$ cat src/rtl/ps2_key_rx_if.sv
// Key-event bundle produced by the PS/2 receiver: assembled key, break flag,
// strobes, modifier state and a debug view of the frame FSM state.
interface ps2_key_rx_if;
  logic [15:0] o_key;
  logic        o_brk;
  logic        o_valid;
  logic [15:0] o_shft;
  logic        o_err;
  logic [1:0]  dbg_state;

  modport master (output o_key, o_brk, o_valid, o_shft, o_err, dbg_state);
  modport slave  (input  o_key, o_brk, o_valid, o_shft, o_err, dbg_state);
endinterface

$ cat src/rtl/ps2_key_rx.sv
// PS/2 device-to-host receiver: sync + glitch filter, 11-bit frame FSM, E0/F0 merge.
// Optional PS2_TYPEMATIC_FILT_EN suppresses repeated makes of the last key.
module ps2_key_rx #(
  parameter int CLK_HZ      = 50_000_000,
  parameter int TIMEOUT_US  = 1000,
  parameter int SYNC_STAGES = 2,
  parameter int FILT_LEN    = 4
) (
  input  logic            i_clk,
  input  logic            i_rst_n,
  input  logic            i_ps2_clk,
  input  logic            i_ps2_dat,
  ps2_key_rx_if.master    key_if
);
  localparam int TMO_CYC = CLK_HZ / 1_000_000 * TIMEOUT_US;
  localparam int TW      = $clog2(TMO_CYC + 1);
  localparam int FW      = $clog2(FILT_LEN + 1);

  typedef enum logic [1:0] {ST_IDLE, ST_DATA, ST_PARITY, ST_STOP} state_e;

  logic [SYNC_STAGES-1:0] clk_sync_q, clk_sync_d, dat_sync_q, dat_sync_d;
  logic                   filt_clk_q, filt_clk_d;
  logic [FW-1:0]          filt_cnt_q, filt_cnt_d;
  state_e                 state_q, state_d;
  logic [2:0]             bit_cnt_q, bit_cnt_d;
  logic [7:0]             shreg_q, shreg_d;
  logic                   par_ok_q, par_ok_d;
  logic [TW-1:0]          tmo_cnt_q, tmo_cnt_d;
  logic                   ext_q, ext_d, brk_q, brk_d;
  logic [15:0]            key_q, key_d;
  logic                   brk_out_q, brk_out_d, valid_q, valid_d, err_q, err_d;
  logic [5:0]             mods_q, mods_d;
  logic                   fall, dat_s, tmo_exp, frame_good, frame_bad, emit;
  logic [15:0]            ev_key;

  // Pin synchronisers and clock filter: the filtered level flips only after
  // FILT_LEN consecutive samples disagree with it.
  always_comb begin
    clk_sync_d = {clk_sync_q[SYNC_STAGES-2:0], i_ps2_clk};
    dat_sync_d = {dat_sync_q[SYNC_STAGES-2:0], i_ps2_dat};
    filt_clk_d = filt_clk_q;
    filt_cnt_d = '0;
    if (clk_sync_q[SYNC_STAGES-1] != filt_clk_q) begin
      if (filt_cnt_q == FW'(FILT_LEN - 1)) filt_clk_d = ~filt_clk_q;
      else                                 filt_cnt_d = filt_cnt_q + 1'b1;
    end
  end

  assign fall  = filt_clk_q & ~filt_clk_d;
  assign dat_s = dat_sync_q[SYNC_STAGES-1];

  // A fall in the expiry cycle wins, so expiry requires no fall.
  always_comb begin
    tmo_exp   = (state_q != ST_IDLE) && !fall && (tmo_cnt_q == TW'(TMO_CYC - 1));
    tmo_cnt_d = (fall || state_q == ST_IDLE) ? '0 : tmo_cnt_q + 1'b1;
  end

  always_ff @(posedge i_clk or negedge i_rst_n) begin
    if (!i_rst_n) state_q <= ST_IDLE;
    else          state_q <= state_d;
  end

  always_comb begin
    state_d = state_q;
    case (state_q)
      ST_IDLE:   if (fall && !dat_s)             state_d = ST_DATA;
      ST_DATA:   if (fall && bit_cnt_q == 3'd7)  state_d = ST_PARITY;
      ST_PARITY: if (fall)                       state_d = ST_STOP;
      ST_STOP:   if (fall)                       state_d = ST_IDLE;
      default:                                   state_d = ST_IDLE;
    endcase
    if (tmo_exp) state_d = ST_IDLE;
  end

  // Parity/stop are judged together at the stop bit so a bad frame is
  // consumed completely before returning to IDLE.
  always_comb begin
    frame_good = fall && (state_q == ST_STOP) && dat_s && par_ok_q;
    frame_bad  = fall && (state_q == ST_STOP) && !(dat_s && par_ok_q);
  end

  always_comb begin
    bit_cnt_d = (state_q == ST_IDLE) ? 3'd0 : bit_cnt_q;
    shreg_d   = shreg_q;
    par_ok_d  = par_ok_q;
    if (fall) begin
      case (state_q)
        ST_DATA: begin
          shreg_d   = {dat_s, shreg_q[7:1]};
          bit_cnt_d = bit_cnt_q + 3'd1;
        end
        ST_PARITY: par_ok_d = ^{shreg_q, dat_s};
        default: ;
      endcase
    end
  end

`ifdef PS2_TYPEMATIC_FILT_EN
  logic [15:0] last_make_q, last_make_d;
  logic        last_vld_q, last_vld_d;

  always_ff @(posedge i_clk or negedge i_rst_n) begin
    if (!i_rst_n) begin
      last_make_q <= '0;
      last_vld_q  <= 1'b0;
    end else begin
      last_make_q <= last_make_d;
      last_vld_q  <= last_vld_d;
    end
  end
`endif

  always_comb begin
    ext_d     = ext_q;
    brk_d     = brk_q;
    key_d     = key_q;
    brk_out_d = brk_out_q;
    valid_d   = 1'b0;
    err_d     = 1'b0;
    mods_d    = mods_q;
    emit      = 1'b0;
    ev_key    = {ext_q ? 8'hE0 : 8'h00, shreg_q};
`ifdef PS2_TYPEMATIC_FILT_EN
    last_make_d = last_make_q;
    last_vld_d  = last_vld_q;
`endif
    if (frame_bad || tmo_exp) begin
      err_d = 1'b1;
      ext_d = 1'b0;
      brk_d = 1'b0;
    end else if (frame_good) begin
      if (shreg_q == 8'hE0)      ext_d = 1'b1;
      else if (shreg_q == 8'hF0) brk_d = 1'b1;
      else begin
        ext_d = 1'b0;
        brk_d = 1'b0;
        emit  = 1'b1;
`ifdef PS2_TYPEMATIC_FILT_EN
        if (!brk_q && last_vld_q && ev_key == last_make_q) emit = 1'b0;
        else if (!brk_q) begin
          last_make_d = ev_key;
          last_vld_d  = 1'b1;
        end else if (ev_key == last_make_q) last_vld_d = 1'b0;
`endif
      end
    end
    if (emit) begin
      valid_d   = 1'b1;
      key_d     = ev_key;
      brk_out_d = brk_q;
      case (ev_key)
        16'h0012: mods_d[0] = ~brk_q;
        16'h0059: mods_d[1] = ~brk_q;
        16'h0014: mods_d[2] = ~brk_q;
        16'hE014: mods_d[3] = ~brk_q;
        16'h0011: mods_d[4] = ~brk_q;
        16'hE011: mods_d[5] = ~brk_q;
        default: ;
      endcase
    end
  end

  always_ff @(posedge i_clk or negedge i_rst_n) begin
    if (!i_rst_n) begin
      clk_sync_q <= '1;
      dat_sync_q <= '1;
      filt_clk_q <= 1'b1;
      filt_cnt_q <= '0;
      bit_cnt_q  <= '0;
      shreg_q    <= '0;
      par_ok_q   <= 1'b0;
      tmo_cnt_q  <= '0;
      ext_q      <= 1'b0;
      brk_q      <= 1'b0;
      key_q      <= '0;
      brk_out_q  <= 1'b0;
      valid_q    <= 1'b0;
      err_q      <= 1'b0;
      mods_q     <= '0;
    end else begin
      clk_sync_q <= clk_sync_d;
      dat_sync_q <= dat_sync_d;
      filt_clk_q <= filt_clk_d;
      filt_cnt_q <= filt_cnt_d;
      bit_cnt_q  <= bit_cnt_d;
      shreg_q    <= shreg_d;
      par_ok_q   <= par_ok_d;
      tmo_cnt_q  <= tmo_cnt_d;
      ext_q      <= ext_d;
      brk_q      <= brk_d;
      key_q      <= key_d;
      brk_out_q  <= brk_out_d;
      valid_q    <= valid_d;
      err_q      <= err_d;
      mods_q     <= mods_d;
    end
  end

  assign key_if.o_key     = key_q;
  assign key_if.o_brk     = brk_out_q;
  assign key_if.o_valid   = valid_q;
  assign key_if.o_err     = err_q;
  assign key_if.o_shft    = {10'b0, mods_q};
  assign key_if.dbg_state = state_q;
endmodule

$ cat src/flat_wrapper.sv
// flat-port wrapper written by rule: the top's interface ports become plain ports
module ps2_key_rx_flat 
#(
  parameter int CLK_HZ      = 50_000_000,
  parameter int TIMEOUT_US  = 1000,
  parameter int SYNC_STAGES = 2,
  parameter int FILT_LEN    = 4
)
  (i_clk, i_rst_n, i_ps2_clk, i_ps2_dat, key_if_o_key, key_if_o_brk, key_if_o_valid, key_if_o_shft, key_if_o_err, key_if_dbg_state);
  ps2_key_rx_if key_if_i ();
  input  logic i_clk;
  input  logic i_rst_n;
  input  logic i_ps2_clk;
  input  logic i_ps2_dat;
  output wire logic [$bits(key_if_i.o_key)-1:0] key_if_o_key;
  output wire logic [$bits(key_if_i.o_brk)-1:0] key_if_o_brk;
  output wire logic [$bits(key_if_i.o_valid)-1:0] key_if_o_valid;
  output wire logic [$bits(key_if_i.o_shft)-1:0] key_if_o_shft;
  output wire logic [$bits(key_if_i.o_err)-1:0] key_if_o_err;
  output wire logic [$bits(key_if_i.dbg_state)-1:0] key_if_dbg_state;
  assign key_if_o_key = key_if_i.o_key;
  assign key_if_o_brk = key_if_i.o_brk;
  assign key_if_o_valid = key_if_i.o_valid;
  assign key_if_o_shft = key_if_i.o_shft;
  assign key_if_o_err = key_if_i.o_err;
  assign key_if_dbg_state = key_if_i.dbg_state;
  ps2_key_rx #(.CLK_HZ(CLK_HZ), .TIMEOUT_US(TIMEOUT_US), .SYNC_STAGES(SYNC_STAGES), .FILT_LEN(FILT_LEN)) u_core (.i_clk(i_clk), .i_rst_n(i_rst_n), .i_ps2_clk(i_ps2_clk), .i_ps2_dat(i_ps2_dat), .key_if(key_if_i));
endmodule
$ cat config.mk
export PLATFORM = asap7
export DESIGN_NAME = ps2_key_rx_flat
export DESIGN_NICKNAME = d
export VERILOG_FILES = /design/src/rtl/ps2_key_rx_if.sv /design/src/rtl/ps2_key_rx.sv /design/src/flat_wrapper.sv
export SDC_FILE = /design/constraint.sdc
export NUM_CORES = 1
export LEC_CHECK = 0
export BUFFER_PORTS_ARGS = -buffer_cell BUFx4_ASAP7_75t_R
export CORE_MARGIN = 0.5
export CORE_UTILIZATION = 65
export CORNER = BC
export CTS_BUF_LIST = BUFx8_ASAP7_75t_R
export CTS_CLUSTER_DIAMETER = 40
export CTS_CLUSTER_SIZE = 8
export DETAILED_ROUTE_END_ITERATION = 10
export GPL_TIMING_DRIVEN = 1
export PLACE_DENSITY = 0.85
export SETUP_SLACK_MARGIN = 40.0
export SLEW_MARGIN = 40
export SYNTH_ARGS = -nofsm -noshare
export SYNTH_HDL_FRONTEND = slang
export SYNTH_SLANG_ARGS = --single-unit
$ cat constraint.sdc
# times in ps, capacitances in fF
create_clock -name i_clk -period 463 [get_ports i_clk]
set_input_delay 46.3 -clock i_clk [delete_from_list [all_inputs] [get_ports i_clk]]
set_output_delay 46.3 -clock i_clk [all_outputs]
set_load 0.5 [all_outputs]
# [Yosys cells after proc, flatten, opt, wreduce, memory -nomap -nowiden]
# Cells that the tools add are included.
[op_classes] addsub=3 n_eq_ne=21 n_mux=29 bitwise_logic=4 reduce_logical=29
[op_table] operator="16-bit == test (second input constant)" count=3
[op_table] operator="16-bit by 5-bit == test with 1-bit output (second input constant)" count=3
[op_table] operator="2-bit AND reduction" count=10
[op_table] operator="16-bit by 1-bit adder with 16-bit output (second input constant)" count=1
[op_table] operator="16-bit by 7-bit == test with 1-bit output (second input constant)" count=1
[op_table] operator="8-bit == test (second input constant)" count=2
[op_table] operator="1-bit two-way mux" count=16
[op_table] operator="16-bit two-way mux" count=1
[op_table] operator="3-bit two-way mux" count=5
[op_table] operator="3-bit by 1-bit inequality test with 1-bit output (second input constant)" count=4
[op_table] operator="2-bit two-way mux" count=5
[op_table] operator="1-bit logical AND" count=9
[op_table] operator="9-bit parity" count=1
[op_table] operator="8-bit two-way mux" count=1
[op_table] operator="2-bit case mux with 4 select lines" count=1
[op_table] operator="3-bit by 1-bit adder with 3-bit output (second input constant)" count=2
[op_table] operator="2-bit == test (second input constant)" count=2
[op_table] operator="4-bit AND reduction" count=1
[op_table] operator="2-bit nonzero test" count=2
[op_table] operator="3-bit by 2-bit == test with 1-bit output (second input constant)" count=1
[op_table] operator="3-bit == test (second input constant)" count=1
[op_table] operator="1-bit zero test" count=3
[op_table] operator="3-bit by 2-bit inequality test with 1-bit output (second input constant)" count=1
[op_table] operator="1-bit inverter" count=3
[op_table] operator="6 further kinds" count=7
[word_totals] reg_bits=65 in_bits=4 output_inout_bits=37 wordCells=107

# [Longest topological paths before layout]
# Gate-level depths: netlist of the first run.
[depth] word_depth=11 mapped_depth=7 mapped_depth_nobuf=5

# [Least setup slack after synthesis of the first run]
# OpenSTA, ideal clock, no wires.
[synth_timing] kind="register to register" startpoint="register u_core.tmo_cnt_q[1]" endpoint="register u_core.tmo_cnt_q[15]" setup_time_ps=14.6 arrival_ps=212.6 required_ps=448.4 slack_ps=235.9 path_stages_with_launch=6 n_path_buf=0 period_less_slack_ps=227.1 cell_sequence="DFFASRHQNx1 > OR5x1 > OR5x1 > OR4x1 > XOR2x2 > AND2x4"
[synth_via] elab_chain_cells=2
[synth_lines] item="from (decl)" line="ps2_key_rx.sv:28" source="logic [TW-1:0] tmo_cnt_q, tmo_cnt_d;"
[synth_lines] item="from (signal assigned)" line="ps2_key_rx.sv:188" source="tmo_cnt_q <= tmo_cnt_d;"
[synth_lines] item="16-bit by 1-bit adder with 16-bit output" line="ps2_key_rx.sv:55" source="tmo_cnt_d = (fall || state_q == ST_IDLE) ? '0 : tmo_cnt_q + 1'b1;"
[synth_lines] item="16-bit two-way mux" line="ps2_key_rx.sv:55"
[synth_lines] item="named net u_core.tmo_cnt_d[15]" line="ps2_key_rx.sv:28"
# The timed path passes the listed nets, and every way through them passes these cells.
# A chain may end at the register's enable or synchronous reset.

# [Worst setup path after layout of the first run]
[layout_timing] startpoint="register u_core.filt_cnt_q[0]" endpoint="register u_core.state_q[0], in the netlist u_core.key_if.dbg_state[0]"
[layout_via] elab_chain_cells=10 elab_cells_between_ends=16
[layout_lines] item="from (decl)" line="ps2_key_rx.sv:23" source="logic [FW-1:0] filt_cnt_q, filt_cnt_d;"
[layout_lines] item="from (signal assigned)" line="ps2_key_rx.sv:184" source="filt_cnt_q <= filt_cnt_d;"
[layout_lines] item="3-bit by 2-bit == test with 1-bit output (*)" line="ps2_key_rx.sv:44" source="if (filt_cnt_q == FW'(FILT_LEN - 1)) filt_clk_d = ~filt_clk_q;"
[layout_lines] item="1-bit two-way mux (*)" line="ps2_key_rx.sv:44"
[layout_lines] item="1-bit two-way mux (*)" line="ps2_key_rx.sv:43" source="if (clk_sync_q[SYNC_STAGES-1] != filt_clk_q) begin"
[layout_lines] item="1-bit inverter (*)" line="ps2_key_rx.sv:49" source="assign fall = filt_clk_q & ~filt_clk_d;"
[layout_lines] item="1-bit bitwise AND (*)" line="ps2_key_rx.sv:49"
[layout_lines] item="1-bit zero test" line="ps2_key_rx.sv:54" source="tmo_exp = (state_q != ST_IDLE) && !fall && (tmo_cnt_q == TW'(TMO_CYC - 1));"
[layout_lines] item="1-bit logical AND (2 in a row)" line="ps2_key_rx.sv:54"
[layout_lines] item="3-bit by 2-bit inequality test with 1-bit output (no line) / 3-bit by 1-bit inequality test with 1-bit output (equally long branches)"
[layout_lines] item="4-bit AND reduction (no line)"
[layout_lines] item="to (signal assigned)" line="ps2_key_rx.sv:60" source="else state_q <= state_d;"
[layout_lines] item="to (decl)" line="ps2_key_rx.sv:24" source="state_e state_q, state_d;"
# Mark *: on every way between the ends. The rest lies on a longest branch, timed or not.

==> flow_summary.ini, run 1 <==
[run_status]
status = finished, final reports clean

[yosys]
yosysSeqAreaShare_pct = 49.6
syn_area_per_cell_um2 = 0.144
yosys_warnings = 1
syn_inst = 308
synth_area_um2 = 44.3
ys_ff_latch = 58
synth.distinct_cells = 27

[placed_design]
dpl-instance-area_um2 = 49.5
preCtsSetupSlack_ps = 218
io_buffers = 25
place_inst = 437
place.gp.congestion = 0.563
dp_hpwl_um = 492

[die]
dieArea_um2 = 85.6
core-area_um2 = 66.5
die_h_um = 9.25
rows = 30
ios = 41
die_w_um = 9.25
initial_utilization_pct = 66.6

[sta]
max_freq_mhz = 4040
relSlewSlack_pct = 58.6
slew_viol_final = 0
period_needed_ps = 247
rsz0062_at_grt = no
fin_skew_ps = 2.92
worst_pin_slew_ps = 132
period_share_pct = 53.4
hold_viol = 0
fin_setup_tns_ps = 0
fin_ws_ps = 216
setup_viol = 0

[grt]
grt_usage_pct = 10.3
grt_pass1_vias = 2623
grt_pass1_wl_um = 1140
grt_overflow = 0
grt_max_degree = 59

[clock_tree]
cts_buffers = 9
cts.clk_slew.worst_paths_ps = 10
htreeDepth = 3
cts_tree = done
cts_setup_buffers = 0
clock_latency_ps = 40
cts_resized = 0
holdBufCountCts = 0
cts.sinks = 58
clk_path_buf_depth = 2
cts_root_buffer = BUFx8

[drt]
first_iter_violations = 59
m3WireLength_um = 354
drt-pass1-iter-count = 4
totalWireLength_um = 688
via_per_inst = 6.43
vias = 2915
drtAntennaViolNets = 0
wl_m2_um = 235
wl_per_cell_um = 1.52
drc_errors = 0
wl_m4_um = 71
top_layer = M5

[final_layout]
layout-drive-gt1-share_pct = 23.7
num_antenna_cells = 0
nets = 392
area_delta_synth_final_pct = 16.3
stdcell_count = 453
final_area_um2 = 51.5
layout_common_cells = DFFASRHQNx1 (58), TIEHIx1 (58), INVx1 (43)
seq_area_um2 = 22.0
fillerInstances = 331
multi_input_area_um2 = 18.2

[run]
drv_cap = 0

[pwr]
ir_worst_vdd_mv = 2.92
power_mw = 0.455
power.density_nw_per_um2 = 8830
leakagePower_nw = 24.4

[setup_path]
worstReg2RegEnd = u_core.key_if.dbg_state[0]
worstPathRequired_ps = 498
startpoint_type = flip-flop
end_kind = flip-flop
crit_type = reg -> reg
r2r_setup_slack_ps = 216
r2r_cells = 5
cp_max_fo = 17
r2r-start = u_core.filt_cnt_q[0]
cp_data_arrival_time_ps = 283

[worst_hold_path]
hold_path_depth = 1
hold_class = in -> reg
holdPathEnd = u_core.clk_sync_q[0]
hold_path_startpoint = i_ps2_clk
==> metal layers <==
layer / global-route usage [%] / up-vias
M6: 0 / 0
M2: 22.9 / 1568
M7: 0 / -
M5: 4.59 / 0
M3: 20.7 / 206
M4: 3.03 / 40
M1: - / 1101
==> critical path: stages, from the launching register on <==
cell and delay [ps]:
DFFASRHQNx1 51, NOR2x1 16, AND4x1 59, NOR2x1 62, AO221x1 33, OA21x2 18
==> flip-flops by register name, summed over array words and instances, names as in the netlist <==
| register | count |
|---|---|
| u_core.brk_q | 1 |
| u_core.clk_sync_q | 2 |
| u_core.bit_cnt_q | 3 |
| u_core.filt_clk_q | 1 |
| u_core.key_if.o_key | 9 |
| u_core.ext_q | 1 |
| u_core.key_if.o_brk | 1 |
| u_core.filt_cnt_q | 3 |
| u_core.dat_sync_q | 2 |
| u_core.shreg_q | 8 |
| u_core.key_if.o_valid | 1 |
| u_core.key_if.o_err | 1 |
| u_core.tmo_cnt_q | 16 |
| u_core.mods_q | 6 |
| u_core.key_if.dbg_state | 2 |
| u_core.par_ok_q | 1 |
==> cell families after synthesis <==
family / synth area share [%]
AOI/OAI and AO/OA: 12.8
xor gates and xnor gates: 4.34
buffers and inverters: 9.08
DFF: 49.6
other: 0.197
and+or+nand+nor: 23.9
==> area by class of cell <==
class / count / share of cell area (%)
clock buffer: 9 / 3.06
clock inverter: 7 / 0.849
inverter: 42 / 3.57
multi-input combinational: 179 / 35.3
sequential: 58 / 42.7
tap: 60 / 3.40
tie: 73 / 6.20
timing repair buffer: 25 / 4.95
==> through the flow <==
| stage | utilization (%) | hold WS [ps] |
|---|---|---|
| floorplan | - | 20.5 |
| global placement | 74.5 | 31.0 |
| detailed placement | 74.5 | 31.9 |
| CTS | 77.5 | 10.8 |
| global route | 77.5 | 8.20 |
| finish | 77.5 | 9.93 |
==> power breakdown <==
| part | internal (mW) | total [mW] | leakage [nW] | switching, mW |
|---|---|---|---|---|
| clock network | 0.0929 | 0.168 | 1.63 | 0.0748 |
| logic | 0.0690 | 0.129 | 16.9 | 0.0604 |
| registers | 0.136 | 0.158 | 5.93 | 0.0217 |
| total | 0.298 | 0.455 | 24.4 | 0.157 |
==> worst max-delay path by stage <==
stage | from | end | slack [ps] | cells past startpoint
6_report | u_core.filt_cnt_q[0] | u_core.key_if.dbg_state[0] | 216 | 5
5_1_grt | u_core.filt_cnt_q[0] | u_core.key_if.dbg_state[0] | 204 | 5
4_1_cts | u_core.filt_cnt_q[0] | u_core.key_if.dbg_state[0] | 215 | 5
3_5_place_dp | u_core.filt_cnt_q[0] | u_core.key_if.dbg_state[0] | 218 | 5
3_3_place_gp | u_core.filt_cnt_q[0] | u_core.key_if.dbg_state[0] | 223 | 5
2_1_floorplan | u_core.tmo_cnt_q[1] | u_core.tmo_cnt_q[15] | 236 | 5
==> cells in the mapped netlist <==
cell type	instances	area, um2
AND2x2	11	0.962
AND2x4	1	0.146
AND3x1	21	1.84
AND4x1	5	0.510
AND5x1	5	0.583
AO211x2	1	0.233
AO21x1	18	1.57
AO221x1	2	0.292
AO22x1	1	0.131
AOI211x1	3	0.525
AOI21x1	1	0.117
BUFx2	24	1.75
BUFx6f	3	0.437
DFFASRHQNx1	58	22.0
INVx1	42	1.84
NAND2x1	32	2.80
NOR2x1	7	0.612
OA21x2	23	2.35
OAI21x1	4	0.467
OR2x2	5	0.437
OR3x1	10	0.875
OR4x1	11	1.12
OR5x1	6	0.700
TIEHIx1	1	0.0437
TIELOx1	1	0.0437
XNOR2x2	8	1.28
XOR2x2	4	0.642
No activity file was read; power rests on OpenSTA's default activity.
==> run 2, diff against run 1 <==
--- a/config.mk
+++ b/config.mk
@@ -7,14 +7,14 @@
 export LEC_CHECK = 0
 export BUFFER_PORTS_ARGS = -buffer_cell BUFx4_ASAP7_75t_R
 export CORE_MARGIN = 0.5
-export CORE_UTILIZATION = 65
+export CORE_UTILIZATION = 54
 export CORNER = BC
 export CTS_BUF_LIST = BUFx8_ASAP7_75t_R
 export CTS_CLUSTER_DIAMETER = 40
 export CTS_CLUSTER_SIZE = 8
 export DETAILED_ROUTE_END_ITERATION = 10
 export GPL_TIMING_DRIVEN = 1
-export PLACE_DENSITY = 0.85
+export PLACE_DENSITY = 0.75
 export SETUP_SLACK_MARGIN = 40.0
 export SLEW_MARGIN = 40
 export SYNTH_ARGS = -nofsm -noshare
==> constraint.sdc (replaced) <==
# times in ps, capacitances in fF
create_clock -name i_clk -period 210 [get_ports i_clk]
set_input_delay 21 -clock i_clk [delete_from_list [all_inputs] [get_ports i_clk]]
set_output_delay 21 -clock i_clk [all_outputs]
set_load 0.5 [all_outputs]
==> flow_summary.ini, run 2 (same netlist as run 1, synthesis figures left out) <==
[run_status]
status = complete, but fails checks
violations = hold timing

[sta]
rsz0062_at_grt = yes
period_needed_ps = 210
slew_viol_final = 0
period_share_pct = 99.9
fin_ws_ps = 0.233
max_freq_mhz = 4770
relSlewSlack_pct = 64.7
hold_viol = 1
worst_pin_slew_ps = 113
setup_viol = 0
whs_ps = -0.0561
fin_skew_ps = 2.65

[clock_tree]
cts_tree = done
htreeDepth = 3
clock_latency_ps = 40
cts_root_buffer = BUFx8
cts_buffers = 9
cts.sinks = 58
clk_path_buf_depth = 2
cts.clk_slew.worst_paths_ps = 10

[setup_path]
cp_data_arrival_time_ps = 236
worstReg2RegEnd = u_core.tmo_cnt_q[15]
startpoint_type = flip-flop
end_kind = flip-flop
crit_type = reg -> reg
cp_max_fo = 5
r2r-start = u_core.tmo_cnt_q[0]
r2r_setup_slack_ps = 0.2
worstPathRequired_ps = 236
r2r_cells = 5

[worst_hold_path]
hold_class = in -> async

[final_layout]
nets = 459
largest_register = u_core.tmo_cnt_q
area_delta_synth_final_pct = 33.6
largest_register_ffs = 16
layout_common_cells = DFFASRHQNx1 (58), TIEHIx1 (58), BUFx3 (55)
stdcell_count = 525
layout-drive-gt1-share_pct = 38.1
num_antenna_cells = 0
final_area_um2 = 59.2

[drt]
wl_per_cell_um = 1.56
drtAntennaViolNets = 0
drt-pass1-iter-count = 2
first_iter_violations = 87
via_per_inst = 6.21
totalWireLength_um = 817
drc_errors = 0
vias = 3262

[pwr]
power.density_nw_per_um2 = 19500
leakagePower_nw = 34.1
ir_worst_vdd_mv = 5.18

[placed_design]
place_inst = 469
preCtsSetupSlack_ps = -1.49
dp_hpwl_um = 526
place.gp.congestion = 0.538
dpl-instance-area_um2 = 52.3
io_buffers = 25

[grt]
grt_overflow = 0
grt_max_degree = 59
grt_pass1_vias = 3076
grt_usage_pct = 10.9
grt_pass1_wl_um = 1370

[die]
core-area_um2 = 79.9
dieArea_um2 = 101
die_h_um = 10.1
initial_utilization_pct = 55.5
rows = 33
ios = 41
die_w_um = 10.1

[run]
drv_cap = 0
==> run 2: how the worst max path moves through the flow <==
stage / startpoint / end / slack [ps] / depth (start not counted)
2_1_floorplan: u_core.tmo_cnt_q[0] / u_core.tmo_cnt_q[15] / -14 / 5
3_3_place_gp: u_core.tmo_cnt_q[3] / u_core.tmo_cnt_q[14] / -0.3 / 6
3_5_place_dp: u_core.tmo_cnt_q[2] / u_core.tmo_cnt_q[14] / -1 / 6
4_1_cts: u_core.tmo_cnt_q[0] / u_core.tmo_cnt_q[15] / -2 / 5
5_1_grt: u_core.tmo_cnt_q[0] / u_core.tmo_cnt_q[14] / -4 / 6
6_report: u_core.tmo_cnt_q[0] / u_core.tmo_cnt_q[15] / 0.2 / 5
==> run 2: layout make-up <==
cell class | count | area [um2]
flip-flops and latches | 58 | 22.0
clock buffers | 10 | 1.75
clock inverters | 5 | 0.277
well taps | 66 | 1.92
repair buffers | 91 | 8.60
inverters | 42 | 1.90
tie cells | 73 | 3.19
multi-input cells | 180 | 19.5
fillers | 388 | 20.7
==> run 2: per-stage QoR <==
stage	total power, mW	utilization, %	setup TNS [ps]
detailed placement	0.668	65.4	-6.84
finish	1.15	74.1	0
floorplan	0.621	-	-13.6
global route	1.18	74.1	-7.51
global placement	0.665	65.4	-0.306
CTS	1.12	72.7	-2.76
==> run 2: what timing repair did <==
item | CTS | global route
hold buffers | 4 | 0
endpoints found under the setup margin | 49 | 48
pin swaps | 20 | 11
endpoints found under the hold margin | 2 | 0
setup buffers | 28 | 7
gates cloned | 2 | 0
resized for setup | 15 | 10
==> run 2: where the power goes <==
part           internal, mW  switching, mW  total, mW
Combinational         0.246          0.200      0.445
Clock                 0.222          0.162      0.384
Sequential            0.300         0.0214      0.322
==> run 2: critical path, stage by stage (launching register included) <==
cell,delay (ps)
DFFASRHQNx1,43
OR5x1,45
OR5x1,38
OR4x1,29
XOR2x2,27
AND2x4,13
==> run 2: metal layers <==
metal  wire [um]  track usage (%)  share of wire [%]  vias up
M1             -                -                  -     1237
M2           276             23.1                 34     1791
M3           440             23.5                 54      194
M4            70             2.64                8.6       40
M5            29             4.18                3.5        0
M6             0                0                  0        0
M7             0                0                  0        -
